<file path="src/rtl/spi_transaction_fsm.sv">
// SPI slave transaction sequencer: address byte, R/W decode, read load/shift or write shift/commit.
// Optional SPI_FSM_BURST_EN: auto-increment address and continue while csN stays low.
module spi_transaction_fsm #(
  parameter int ADDR_W = 7
) (
  input  logic              clk,
  input  logic              resetN,
  input  logic              csN,
  input  logic              sclkPosEdge,
  input  logic              sclkNegEdge,
  input  logic [ADDR_W:0]   shiftIn,
  output logic              shiftEn,
  output logic              srLoad,
  output logic              memWriteEnable,
  output logic              misoEnable,
  output logic [ADDR_W-1:0] addr
);

  typedef enum logic [2:0] {
    IDLE,
    GET_ADDR,
    DECODE,
    READ_LOAD,
    READ_SHIFT,
    WRITE_SHIFT,
    WRITE_COMMIT,
    DONE
  } state_t;

  state_t            r_state;
  state_t            w_next;
  logic [2:0]        r_bitCount;
  logic [2:0]        w_bitCount;
  logic [ADDR_W-1:0] r_addr;
  logic [ADDR_W-1:0] w_addr;

  always_ff @(posedge clk or negedge resetN) begin
    if (!resetN) begin
      r_state    <= IDLE;
      r_bitCount <= '0;
      r_addr     <= '0;
    end else begin
      r_state    <= w_next;
      r_bitCount <= w_bitCount;
      r_addr     <= w_addr;
    end
  end

  assign addr = r_addr;

  always_comb begin
    w_next         = r_state;
    w_bitCount     = r_bitCount;
    w_addr         = r_addr;
    shiftEn        = 1'b0;
    srLoad         = 1'b0;
    memWriteEnable = 1'b0;
    misoEnable     = 1'b0;

    case (r_state)
      IDLE: begin
        if (!csN) begin
          w_next     = GET_ADDR;
          w_bitCount = '0;
        end
      end
      GET_ADDR, WRITE_SHIFT: begin
        shiftEn = sclkPosEdge;
        if (sclkPosEdge) begin
          w_bitCount = r_bitCount + 3'd1;
          if (r_bitCount == 3'd7)
            w_next = (r_state == GET_ADDR) ? DECODE : WRITE_COMMIT;
        end
      end
      DECODE: begin
        w_addr     = shiftIn[ADDR_W:1];
        w_bitCount = '0;
        w_next     = shiftIn[0] ? READ_LOAD : WRITE_SHIFT;
      end
      READ_LOAD: begin
        misoEnable = 1'b1;
        srLoad     = !csN;
        w_next     = READ_SHIFT;
      end
      READ_SHIFT: begin
        misoEnable = 1'b1;
        shiftEn    = sclkNegEdge;
        if (sclkNegEdge) begin
          w_bitCount = r_bitCount + 3'd1;
          if (r_bitCount == 3'd7) begin
`ifdef SPI_FSM_BURST_EN
            w_addr     = r_addr + 1'b1;
            w_bitCount = '0;
            w_next     = READ_LOAD;
`else
            w_next     = DONE;
`endif
          end
        end
      end
      WRITE_COMMIT: begin
        memWriteEnable = !csN;
`ifdef SPI_FSM_BURST_EN
        w_addr     = r_addr + 1'b1;
        w_bitCount = '0;
        w_next     = WRITE_SHIFT;
`else
        w_next     = DONE;
`endif
      end
      DONE: begin
      end
      default: w_next = IDLE;
    endcase

    // Deselect overrides every transition, including one coinciding with the 8th edge.
    if (csN && (r_state != IDLE)) begin
      w_next     = IDLE;
      w_bitCount = r_bitCount;
      w_addr     = r_addr;
    end
  end

endmodule
</file>
<file path="config.mk">
export PLATFORM = asap7
export DESIGN_NAME = spi_transaction_fsm
export DESIGN_NICKNAME = d
export VERILOG_FILES = /design/src/rtl/spi_transaction_fsm.sv
export SDC_FILE = /design/constraint.sdc
export NUM_CORES = 1
export LEC_CHECK = 0
export ABC_CLOCK_PERIOD_IN_PS = 210
export BUFFER_PORTS_ARGS = -buffer_cell BUFx3_ASAP7_75t_R
export CAP_MARGIN = 20
export CORE_UTILIZATION = 35
export CORNER = TC
export DETAILED_ROUTE_END_ITERATION = 16
export PLACE_DENSITY_LB_ADDON = 0.08
export SKIP_LAST_GASP = 1
export SLEW_MARGIN = 0
export SYNTH_ARGS = -nofsm -noshare
export SYNTH_HDL_FRONTEND = slang
export SYNTH_SLANG_ARGS = --single-unit
</file>
<file path="constraint.sdc">
# times in ps, capacitances in fF
create_clock -name clk -period 210 [get_ports clk]
set_input_delay 31.5 -clock clk [delete_from_list [all_inputs] [get_ports clk]]
set_output_delay 31.5 -clock clk [all_outputs]
set_load 5 [all_outputs]
</file>
* After elaboration in Yosys (flattened, before gate mapping)
Index checks and enable logic that the tools add are counted.
Operators by class: equal/unequal tests 15, $add $sub $neg 1, multiplexer cells 17, bitwise operators 1, reduce and logical (&&, ||, !) cells 11
Operators by type and width (number):
- two-way mux 3 bit | 11
- case mux 3 bit (6 select lines) | 1
- inequality test 3 bit (second input constant) | 5
- equality test 3 bit (second input constant) | 4
- case mux 3 bit (4 select lines) | 1
- nonzero test 7 bit | 1
- equality test 3 x 2 -> 1 bit (second input constant) | 2
- inequality test 2 bit (second input constant) | 3
- AND reduction 6 bit | 1
- AND reduction 5 bit | 1
- nonzero test 4 bit | 1
- OR reduction 2 bit | 2
- adder 3 x 1 -> 3 bit (second input constant) | 1
- equality test 3 x 1 -> 1 bit (second input constant) | 1
- zero test 3 bit | 1
- two-way mux 1 bit | 3
- nonzero test 3 bit | 1
- case mux 1 bit (2 select lines) | 1
- AND reduction 2 bit | 1
- logical AND 1 bit | 1
- zero test 1 bit | 1
- NOT 1 bit | 1
Storage, ports and cells: bits in registers 13, logic and storage cells 48, bits of input ports 13

* Logic depth before layout (Yosys ltp)
Gate-level depths: netlist (run 1).
depth after elaboration 6, mapped depth 6, mapped depth without buffers 4

* Worst setup path after synthesis (run 1)
OpenSTA, ideal clock, no wires.
path type reg-to-reg, start point register r_state[1], end point register r_state[2], clock period less this slack 218.9 ps, setup slack -8.9 ps, data required time 189.2 ps, path buffers 1, cell stages (with the launch flop) 6, library setup time 20.8 ps, arrival time 198.1 ps, cell sequence DFFASRHQNx1 BUFx6f NOR2x2 AO32x1 AOI211x1 AO32x2
On the way: longest elaborated chain between the ends 6, elaborated cells on any way between the ends 22, those cells by class 11 x eq/ne; 5 x mux; 6 x reduce/logical
RTL lines:
- from (decl) | RTL line 30 | state_t r_state;
- from (signal assigned) | RTL line 43 | r_state <= w_next;
- equality test 3 x 1 -> 1 bit | RTL line 60, 72
- two-way mux 3 bit | RTL line 72 | w_next = (r_state == GET_ADDR) ? DECODE : WRITE_COMMIT;
- two-way mux 3 bit | RTL line 71 | if (r_bitCount == 3'd7)
- two-way mux 3 bit | RTL line 69 | if (sclkPosEdge) begin
- case mux 3 bit (6 select lines) | RTL line 60 | case (r_state)
- two-way mux 3 bit | RTL line 117 | if (csN && (r_state != IDLE)) begin
Several ways; a longest one is shown, not always the timed one. The select of a mux whose other input is x is not followed. A chain may end at the register's enable or synchronous reset.

* Worst setup path after layout (run 1)
start point register r_state[2], end point output port misoEnable
On the way: longest elaborated chain between the ends 3, elaborated cells on any way between the ends 4, those cells by class 2 x eq/ne; 1 x mux; 1 x reduce/logical
RTL lines:
- equality test 3 bit or equality test 3 x 2 -> 1 bit (tied branches) | RTL line 60
- OR reduction 2 bit (no source line) *
- two-way mux 1 bit * | RTL line 60
- to (decl) | RTL line 15 | output logic misoEnable,
Every way passes the cells marked *; elsewhere a longest branch is shown, timed or not.

==> results.tsv, run 1 <==
metric	value	unit
status	complete, but fails checks	
failed_checks	setup timing	
m3_length	123	um
drc	0	
ant_nets	0	
tns	-209	ps
cts_root_buf	BUFx2	
viasPerCell	5.44	
wl	257	um
yosys_warnings	1	
hold-worst-slack	6.49	ps
areaGrowthSynthToFinish	45.7	%
n_fill_cell	200	
critPathMaxStageDelay	63	ps
finalHoldViolations	0	
synth.distinct_cells	28	
clk_latency	41	ps
maxClockFrequency	4080	MHz
crit_type	reg -> out	
period_needed	245	ps
layout_commonest_cell	BUFx3	
cp_top_family	buffers and inverters	
tritoncts	built	
setup_viol	15	
grt_start_max_net_pins	15	
syn_area_per_cell	0.137	um^2
finalNonFillerCells	188	
maxSlewViolCount	0	
crit_cells	5	
worst-path-buf-inv	3	
rsz0062_at_grt	yes	
dpl.cell_count	176	
min_period_over_period	117	%
dp_hpwl	188	um
end_kind	primary output	
ir_drop	6040	uV
pin_count	24	
drt_iter0_drc	10	
r2r_start	r_state[0]	
clkSinkCount	13	
worst_ep_arrival_time	214	ps
num-nets-final	160	
min_path_type	in -> reg	
pre_cts_slack	-6.18	ps
avgRoutedWirePerCell	1.37	um
maxCapViolations	0	
vias	1023	
wl_m2	100	um
core	33.7	um^2
cts_made_buffers	3	
grt_pass1_wl	424	um
syn_area	12.6	um^2
required	179	ps
drtPass1Iterations	2	
timing.rr.end	r_state[2]	
setup_slack	-35.2	ps
die_h	7.99	um
gp_congestion	0.468	
clk_pin_slew	23	ps
p_per_area	27500	mW/mm^2
insertedDiodeCount	0	
die_w	7.99	um
die_area	63.9	um^2
port_buffers	23	
grt.overflow.total	0	
rows	21	
cp_slowest_cell	DFFASRHQNx1	
worst_pin_slew	56.8	ps
slew_headroom	82.3	%
initial_core_util	37.3	%
grt_pass1_vias	989	
layout_common_cells	BUFx3 (34), AO21x1 (14), DFFASRHQNx1 (13), TIEHIx1 (13), INVx1 (12)	
critical_path.max_fanout	7	
grt.total_usage	5.00	%
crit_path_frequent_cell	BUFx6f	
ys_seq_area_share	39.2	%
start_kind	flip-flop	
leakage	15.2	nW
crit_end	misoEnable	
clock_skew	2.65	ps
synthCells	92	
reg2reg_slack	-17	ps
startpoint	r_state[2]	
worstRegToRegCells	6	
drive_above_1_share	45.2	%
synth_seq_cells	13	
m4_length	20	um
cts_max_path_buffers	2	
path_cells	BUFx6f > BUFx6f > AND3x1 > AO21x1 > BUFx3	
htreeDepth	1	
[worst register-to-register path: stages, from the launching register on]
cell and delay (ps):
DFFASRHQNx1 62, BUFx6f 22, BUFx3 23, NAND2x2 14
AO32x1 36, AOI211x1 23, AO32x2 32
[where the power goes]
group          total, mW  switching, mW  leakage, nW  internal (mW)
clock network     0.0423         0.0230        0.273         0.0193
registers          0.132         0.0212         2.16          0.110
logic              0.329          0.163         12.7          0.166
total              0.503          0.207         15.2          0.296
[kinds of logic (layout without fill, tap and decap cells)]
logic type / count (synthesis) / in the layout / synth area share, %
flip-flops: 13 / 13 / 39.2
AND/OR/NAND/NOR: 30 / 31 / 22.6
AO/OA/AOI/OAI: 28 / 28 / 26.9
buffers and inverters: 20 / 61 / 10.9
other: 1 / 13 / 0.348
[routing by layer]
layer | share of wire, % | up-vias | track usage (%)
M7 | 0 | - | 0
M6 | 0 | 0 | 0
M5 | 4.7 | 0 | 1.51
M4 | 7.8 | 15 | 2.14
M3 | 48 | 57 | 10.2
M2 | 39 | 544 | 10.5
M1 | - | 407 | -
[Yosys cell counts, drive strengths merged]
cell / count / area share [%]
NAND2: 4 / 3.2
DFFASRHQN: 13 / 39
AND3: 5 / 3.5
AO21: 14 / 9.7
OR3: 3 / 2.2
AND2: 5 / 3.9
AOI211: 3 / 4.2
TIEHI: 1 / 0.35
BUF: 5 / 5.3
INV: 15 / 5.6
OAI22: 1 / 1.2
OR5: 1 / 0.93
OA211: 2 / 1.9
AO211: 1 / 1.9
AO31: 1 / 1.9
AO32: 3 / 2.9
AO221: 1 / 1.2
NOR2: 12 / 8.8
AO22: 2 / 2.2
[layout make-up]
type	count	area, um^2	area share (%)
Multi-Input combinational cell	59	6.58	35.9
Sequential cell	13	4.93	26.9
Timing Repair Buffer	42	3.99	21.8
Tap cell	42	1.22	6.69
Inverter	15	0.729	3.98
Tie cell	13	0.569	3.11
Clock buffer	4	0.292	1.59
[registers in the layout (all words and copies together) (netlist names)]
| name | cells |
|---|---|
| r_state | 3 |
| r_bitCount | 3 |
| addr | 7 |
[through the flow]
stage	total power, mW	utilization [%]	cell area (um^2)
floorplan	0.352	-	13.1
global placement	0.434	50.1	16.9
detailed placement	0.435	50.1	16.9
CTS	0.500	53.7	18.1
global route	0.521	54.4	18.3
finish	0.503	54.4	18.3
[repair_timing]
action / CTS / global route
endpoints found under the hold margin: 13 / 0
gates resized for setup: 10 / 2
pin swaps: 2 / 7
hold buffers: 2 / 0
setup buffers: 5 / 0
setup endpoints to repair: 7 / 17
gates cloned: 0 / 1
[worst min-delay path by stage]
stage          slack [ps]  startpoint  depth (start not counted)          to
6_report                6  shiftIn[5]                          2     addr[4]
5_1_grt                 5  shiftIn[5]                          2     addr[4]
4_1_cts                 6  shiftIn[5]                          2     addr[4]
3_5_place_dp           32      resetN                          1  r_state[0]
3_3_place_gp           32      resetN                          1  r_state[0]
2_1_floorplan          10      resetN                          0     addr[0]
Note: power is estimated with default switching activity, not from simulation.
==> run 2, diff against run 1 <==
--- a/config.mk
+++ b/config.mk
@@ -6,11 +6,11 @@
 export NUM_CORES = 1
 export LEC_CHECK = 0
 export ABC_CLOCK_PERIOD_IN_PS = 210
-export BUFFER_PORTS_ARGS = -buffer_cell BUFx3_ASAP7_75t_R
 export CAP_MARGIN = 20
 export CORE_UTILIZATION = 35
 export CORNER = TC
 export DETAILED_ROUTE_END_ITERATION = 16
+export DONT_BUFFER_PORTS = 1
 export PLACE_DENSITY_LB_ADDON = 0.08
 export SKIP_LAST_GASP = 1
 export SLEW_MARGIN = 0
==> results.tsv, run 2 (same netlist as run 1, synthesis figures left out) <==
metric	value	unit	change
leakage	12.4	nW	-18%
layout_common_cells	BUFx2 (14), AO21x1 (13), DFFASRHQNx1 (13), TIEHIx1 (13), INVx1 (12)		
setup_viol	14		-1
grt_pass1_wl	405	um	-4.5%
drtPass1Iterations	4		+2
insertedDiodeCount	0		unchanged
rsz0062_at_grt	yes		
worst_ep_arrival_time	199	ps	-15 ps
worstRegToRegCells	6		unchanged
wl	239	um	-7.0%
maxSlewViolCount	0		unchanged
port_buffers	0		-100%
maxClockFrequency	4340	MHz	+6.5%
n_fill_cell	193		-3.5%
viasPerCell	5.43		-0.28%
pre_cts_slack	-4.13	ps	+2.05 ps
rows	21		unchanged
gp_congestion	0.473		+1.1%
cts_max_path_buffers	2		unchanged
pin_count	24		unchanged
total_power	0.456	mW	-9.2%
period_needed	230	ps	-14.9 ps
final_area	16.5	um^2	-10%
drc	0		unchanged
hold-worst-slack	3.41	ps	-3.08 ps
largest_register_ff_count	7		unchanged
drive_above_1_share	38.6	%	-6.6 points
initial_core_util	37.3	%	unchanged
status	complete, but fails checks		
drt_iter0_drc	20		+10
critical_path.max_fanout	7		unchanged
finalHoldViolations	0		unchanged
fin_util	48.9	%	-5.5 points
min_period_over_period	110	%	-7.1 points
ir_drop	6070	uV	+0.50%
die_h	7.99	um	unchanged
required	179	ps	about the same
dp_hpwl	184	um	-2.0%
grt_pass1_vias	861		-13%
core	33.7	um^2	unchanged
slew_headroom	82.0	%	-0.29 points
ant_nets	0		unchanged
min_path_type	in -> async		
cts_made_buffers	3		unchanged
worst_pin_slew	57.7	ps	+0.928 ps
cts_root_buf	BUFx2		
num-nets-final	141		-12%
die_area	63.9	um^2	unchanged
placed_area	14.8	um^2	-13%
p_per_area	27700	mW/mm^2	+0.92%
start_kind	flip-flop		
end_kind	primary output		
clk_pin_slew	23	ps	about the same
die_w	7.99	um	unchanged
setup_slack	-20.3	ps	+14.9 ps
clkSinkCount	13		unchanged
failed_checks	setup timing		
clk_latency	41	ps	about the same
vias	917		-10%
maxCapViolations	0		unchanged
areaGrowthSynthToFinish	31.1	%	
clock_skew	2.54	ps	-0.110 ps
avgRoutedWirePerCell	1.41	um	+3.5%
grt_start_max_net_pins	15		unchanged
grt.total_usage	4.75	%	-0.24 points
tritoncts	built		
layout_commonest_cell	BUFx2		
grt.overflow.total	0		unchanged
htreeDepth	1		unchanged
crit_type	reg -> out		
==> run 2: through the flow <==
stage | setup TNS [ps] | cells
finish | -157 | 169
global route | -261 | 169
CTS | -170 | 167
detailed placement | -6.44 | 151
global placement | -3.20 | 151
floorplan | -10.2 | 104
==> run 2: what timing repair did <==
action | in CTS | in global routing
hold endpoints to repair | 23 | 0
setup buffers | 2 | 2
pin swaps | 1 | 1
hold buffers | 10 | 0
resized for setup | 10 | 1
setup endpoints to repair | 6 | 17
==> run 2: path summary, 6_finish.rpt <==
path                                 endpoint  slack (ps)          start
worst max-delay path               misoEnable         -20     r_state[2]
worst min-delay path               r_state[1]           3         resetN
worst max register to register     r_state[2]         -19     r_state[0]
worst min register to register  r_bitCount[2]          71  r_bitCount[2]
max in group asynchronous       r_bitCount[0]         186         resetN
min in group clk                   r_state[2]           5     shiftIn[0]
==> run 2: final cells by class <==
type | instances | area [um^2] | area share (%)
Timing Repair Buffer | 24 | 2.30 | 14.0
Multi-Input combinational cell | 58 | 6.43 | 39.0
Tap cell | 42 | 1.22 | 7.43
Tie cell | 13 | 0.569 | 3.45
Inverter | 15 | 0.729 | 4.42
Clock buffer | 4 | 0.292 | 1.77
Sequential cell | 13 | 4.93 | 29.9
==> run 2: critical path: stages, from the launching register on <==
cell and delay [ps]:
DFFASRHQNx1 62, BUFx6f 23, BUFx6f 20, AND3x1 17
AO21x2 34
==> run 2: layer usage <==
layer  wire length, um  track usage [%]  vias up
M1                   -                -      368
M2                  99             11.0      501
M3                 110             8.72       33
M4                  16             2.51       15
M5                  13             1.18        0
M6                   0                0        0
M7                   0                0        -
==> run 2: power by group <==
part | internal [mW] | switching [mW]
combinational | 0.133 | 0.151
clock | 0.0193 | 0.0223
sequential | 0.110 | 0.0197
total | 0.263 | 0.193
==> run 3, diff against run 2 <==
--- a/config.mk
+++ b/config.mk
@@ -7,10 +7,14 @@
 export LEC_CHECK = 0
 export ABC_CLOCK_PERIOD_IN_PS = 210
 export CAP_MARGIN = 20
+export CELL_PAD_IN_SITES_DETAIL_PLACEMENT = 0
+export CELL_PAD_IN_SITES_GLOBAL_PLACEMENT = 1
 export CORE_UTILIZATION = 35
 export CORNER = TC
+export CTS_CLUSTER_DIAMETER = 15
 export DETAILED_ROUTE_END_ITERATION = 16
 export DONT_BUFFER_PORTS = 1
+export MAX_ROUTING_LAYER = M5
 export PLACE_DENSITY_LB_ADDON = 0.08
 export SKIP_LAST_GASP = 1
 export SLEW_MARGIN = 0
==> results.tsv, run 3 (same netlist as run 1, synthesis figures left out) <==
metric	value	unit	change
status	complete, but fails checks		
failed_checks	setup timing		
grt_pass1_vias	1006		+17%
m3_length	146	um	+33%
setup_slack	-29.5	ps	-9.25 ps
wl	297	um	+24%
m4_length	21	um	+31%
num-nets-final	161		+14%
holdPathStages	2		
maxClockFrequency	4180	MHz	-3.9%
slew_headroom	81.8	%	-0.13 points
dp_hpwl	201	um	+8.9%
maxSlewViolCount	0		unchanged
n_fill_cell	189		-2.1%
pin_count	24		unchanged
die_area	63.9	um^2	unchanged
layout_commonest_cell	BUFx3		
end_kind	primary output		
required	179	ps	about the same
topRoutingLayerUsed	M5		
port_buffers	0		unchanged
clkSinkCount	13		unchanged
grt.total_usage	7.63	%	+2.9 points
drt_iter0_drc	11		-45%
min_path_type	in -> reg		
areaGrowthSynthToFinish	53.6	%	
clk_latency	43	ps	+3 ps
worst_ep_arrival_time	208	ps	+9 ps
grt.overflow.total	0		unchanged
period_needed	240	ps	+9.25 ps
maxCapViolations	0		unchanged
gp_congestion	0.541		+14%
drtPass1Iterations	3		-1
rsz0062_at_grt	yes		
timing.rr.end	r_state[2]		
finalHoldViolations	0		unchanged
p_per_area	28500	mW/mm^2	+2.9%
viasPerCell	5.63		+3.8%
tritoncts	built		
ir_drop	6990	uV	+15%
grt_pass1_wl	489	um	+21%
reg2reg_slack	-24	ps	-6 ps
grt_start_max_net_pins	15		unchanged
die_h	7.99	um	unchanged
die_w	7.99	um	unchanged
cts_root_buf	BUFx2		
critical_path.max_fanout	2		-5
fin_util	57.3	%	+8.4 points
htreeDepth	1		unchanged
largest_register_ff_count	7		unchanged
min_period_over_period	114	%	+4.4 points
rows	21		unchanged
cts_max_path_buffers	2		unchanged
initial_core_util	37.3	%	unchanged
setup_viol	17		+3
drc	0		unchanged
final_area	19.3	um^2	+17%
ant_nets	0		unchanged
leakage	17.3	nW	+40%
clock_skew	3.01	ps	+0.475 ps
worstHoldStart	shiftIn[0]		
placed_area	15.3	um^2	+3.6%
crit_type	reg -> out		
drive_above_1_share	52.4	%	+14 points
clk_pin_slew	28	ps	+5 ps
avgRoutedWirePerCell	1.57	um	+11%
insertedDiodeCount	0		unchanged
vias	1065		+16%
min_to	r_state[2]		
core	33.7	um^2	unchanged
r2r_start	r_state[2]		
wl_m2	115	um	+16%
layout_common_cells	BUFx3 (23), AO21x1 (13), DFFASRHQNx1 (13), TIEHIx1 (13), BUFx2 (13)		
start_kind	flip-flop		
cts_made_buffers	3		unchanged
worst_pin_slew	58.1	ps	+0.412 ps
worstRegToRegCells	7		+1
[run 3: timing repair]
action / 4_1_cts / 5_1_grt
gates resized for setup: 16 / 9
hold endpoints to repair: 23 / 0
setup buffers: 13 / 4
pin swaps: 13 / 6
hold buffers: 10 / 0
cloned: 0 / 1
setup endpoints to repair: 9 / 17
[run 3: cell type report]
class,instances,area [um^2],area share [%]
timing repair buffer,43,4.14,21.5
tap,42,1.22,6.34
multi-input combinational,59,7.30,37.8
clock buffer,4,0.423,2.19
tie,13,0.569,2.95
inverter,15,0.714,3.70
sequential,13,4.93,25.5
[run 3: stage by stage]
stage                     hold WS, ps  power (mW)  TNS (ps)  cells  worst slack (ps)
final                           0.379       0.550      -207    189             -29.5
after global routing            0.202       0.569      -290    189             -35.0
after CTS                       0.530       0.515      -220    184             -29.0
after detailed placement         10.6       0.401     -25.3    157             -7.43
after global placement           10.6       0.400     -19.4    157             -6.19
after floorplan                  10.3       0.352     -10.2    104             -8.36
[run 3: worst max path at each step]
| stage | end | cells past startpoint | slack [ps] | from |
|---|---|---|---|---|
| 2_1_floorplan | r_state[2] | 5 | -8 | r_state[1] |
| 3_3_place_gp | r_bitCount[1] | 5 | -6 | r_state[2] |
| 3_5_place_dp | r_bitCount[1] | 5 | -7 | r_state[2] |
| 4_1_cts | shiftEn | 5 | -29 | r_state[2] |
| 5_1_grt | shiftEn | 5 | -35 | r_state[2] |
| 6_report | shiftEn | 5 | -30 | r_state[2] |
[run 3: layer usage]
metal  vias to the layer above  track usage [%]
M6                           0                -
M4                          18             1.95
M3                          53             11.6
M1                         409                -
M5                           0             2.17
M7                           -                -
M2                         585             12.8
[run 3: worst max-delay path, stage by stage, from the launching register on]
cell	delay (ps)
DFFASRHQNx1	66
BUFx3	26
INVx2	9
AND2x4	19
AO22x2	21
AND2x4	23
[run 3: report_power, final]
| part | internal [mW] | switching, mW | total (mW) |
|---|---|---|---|
| Combinational | 0.181 | 0.170 | 0.350 |
| Sequential | 0.110 | 0.0275 | 0.138 |
| Clock | 0.0346 | 0.0277 | 0.0623 |
| Total | 0.326 | 0.225 | 0.550 |
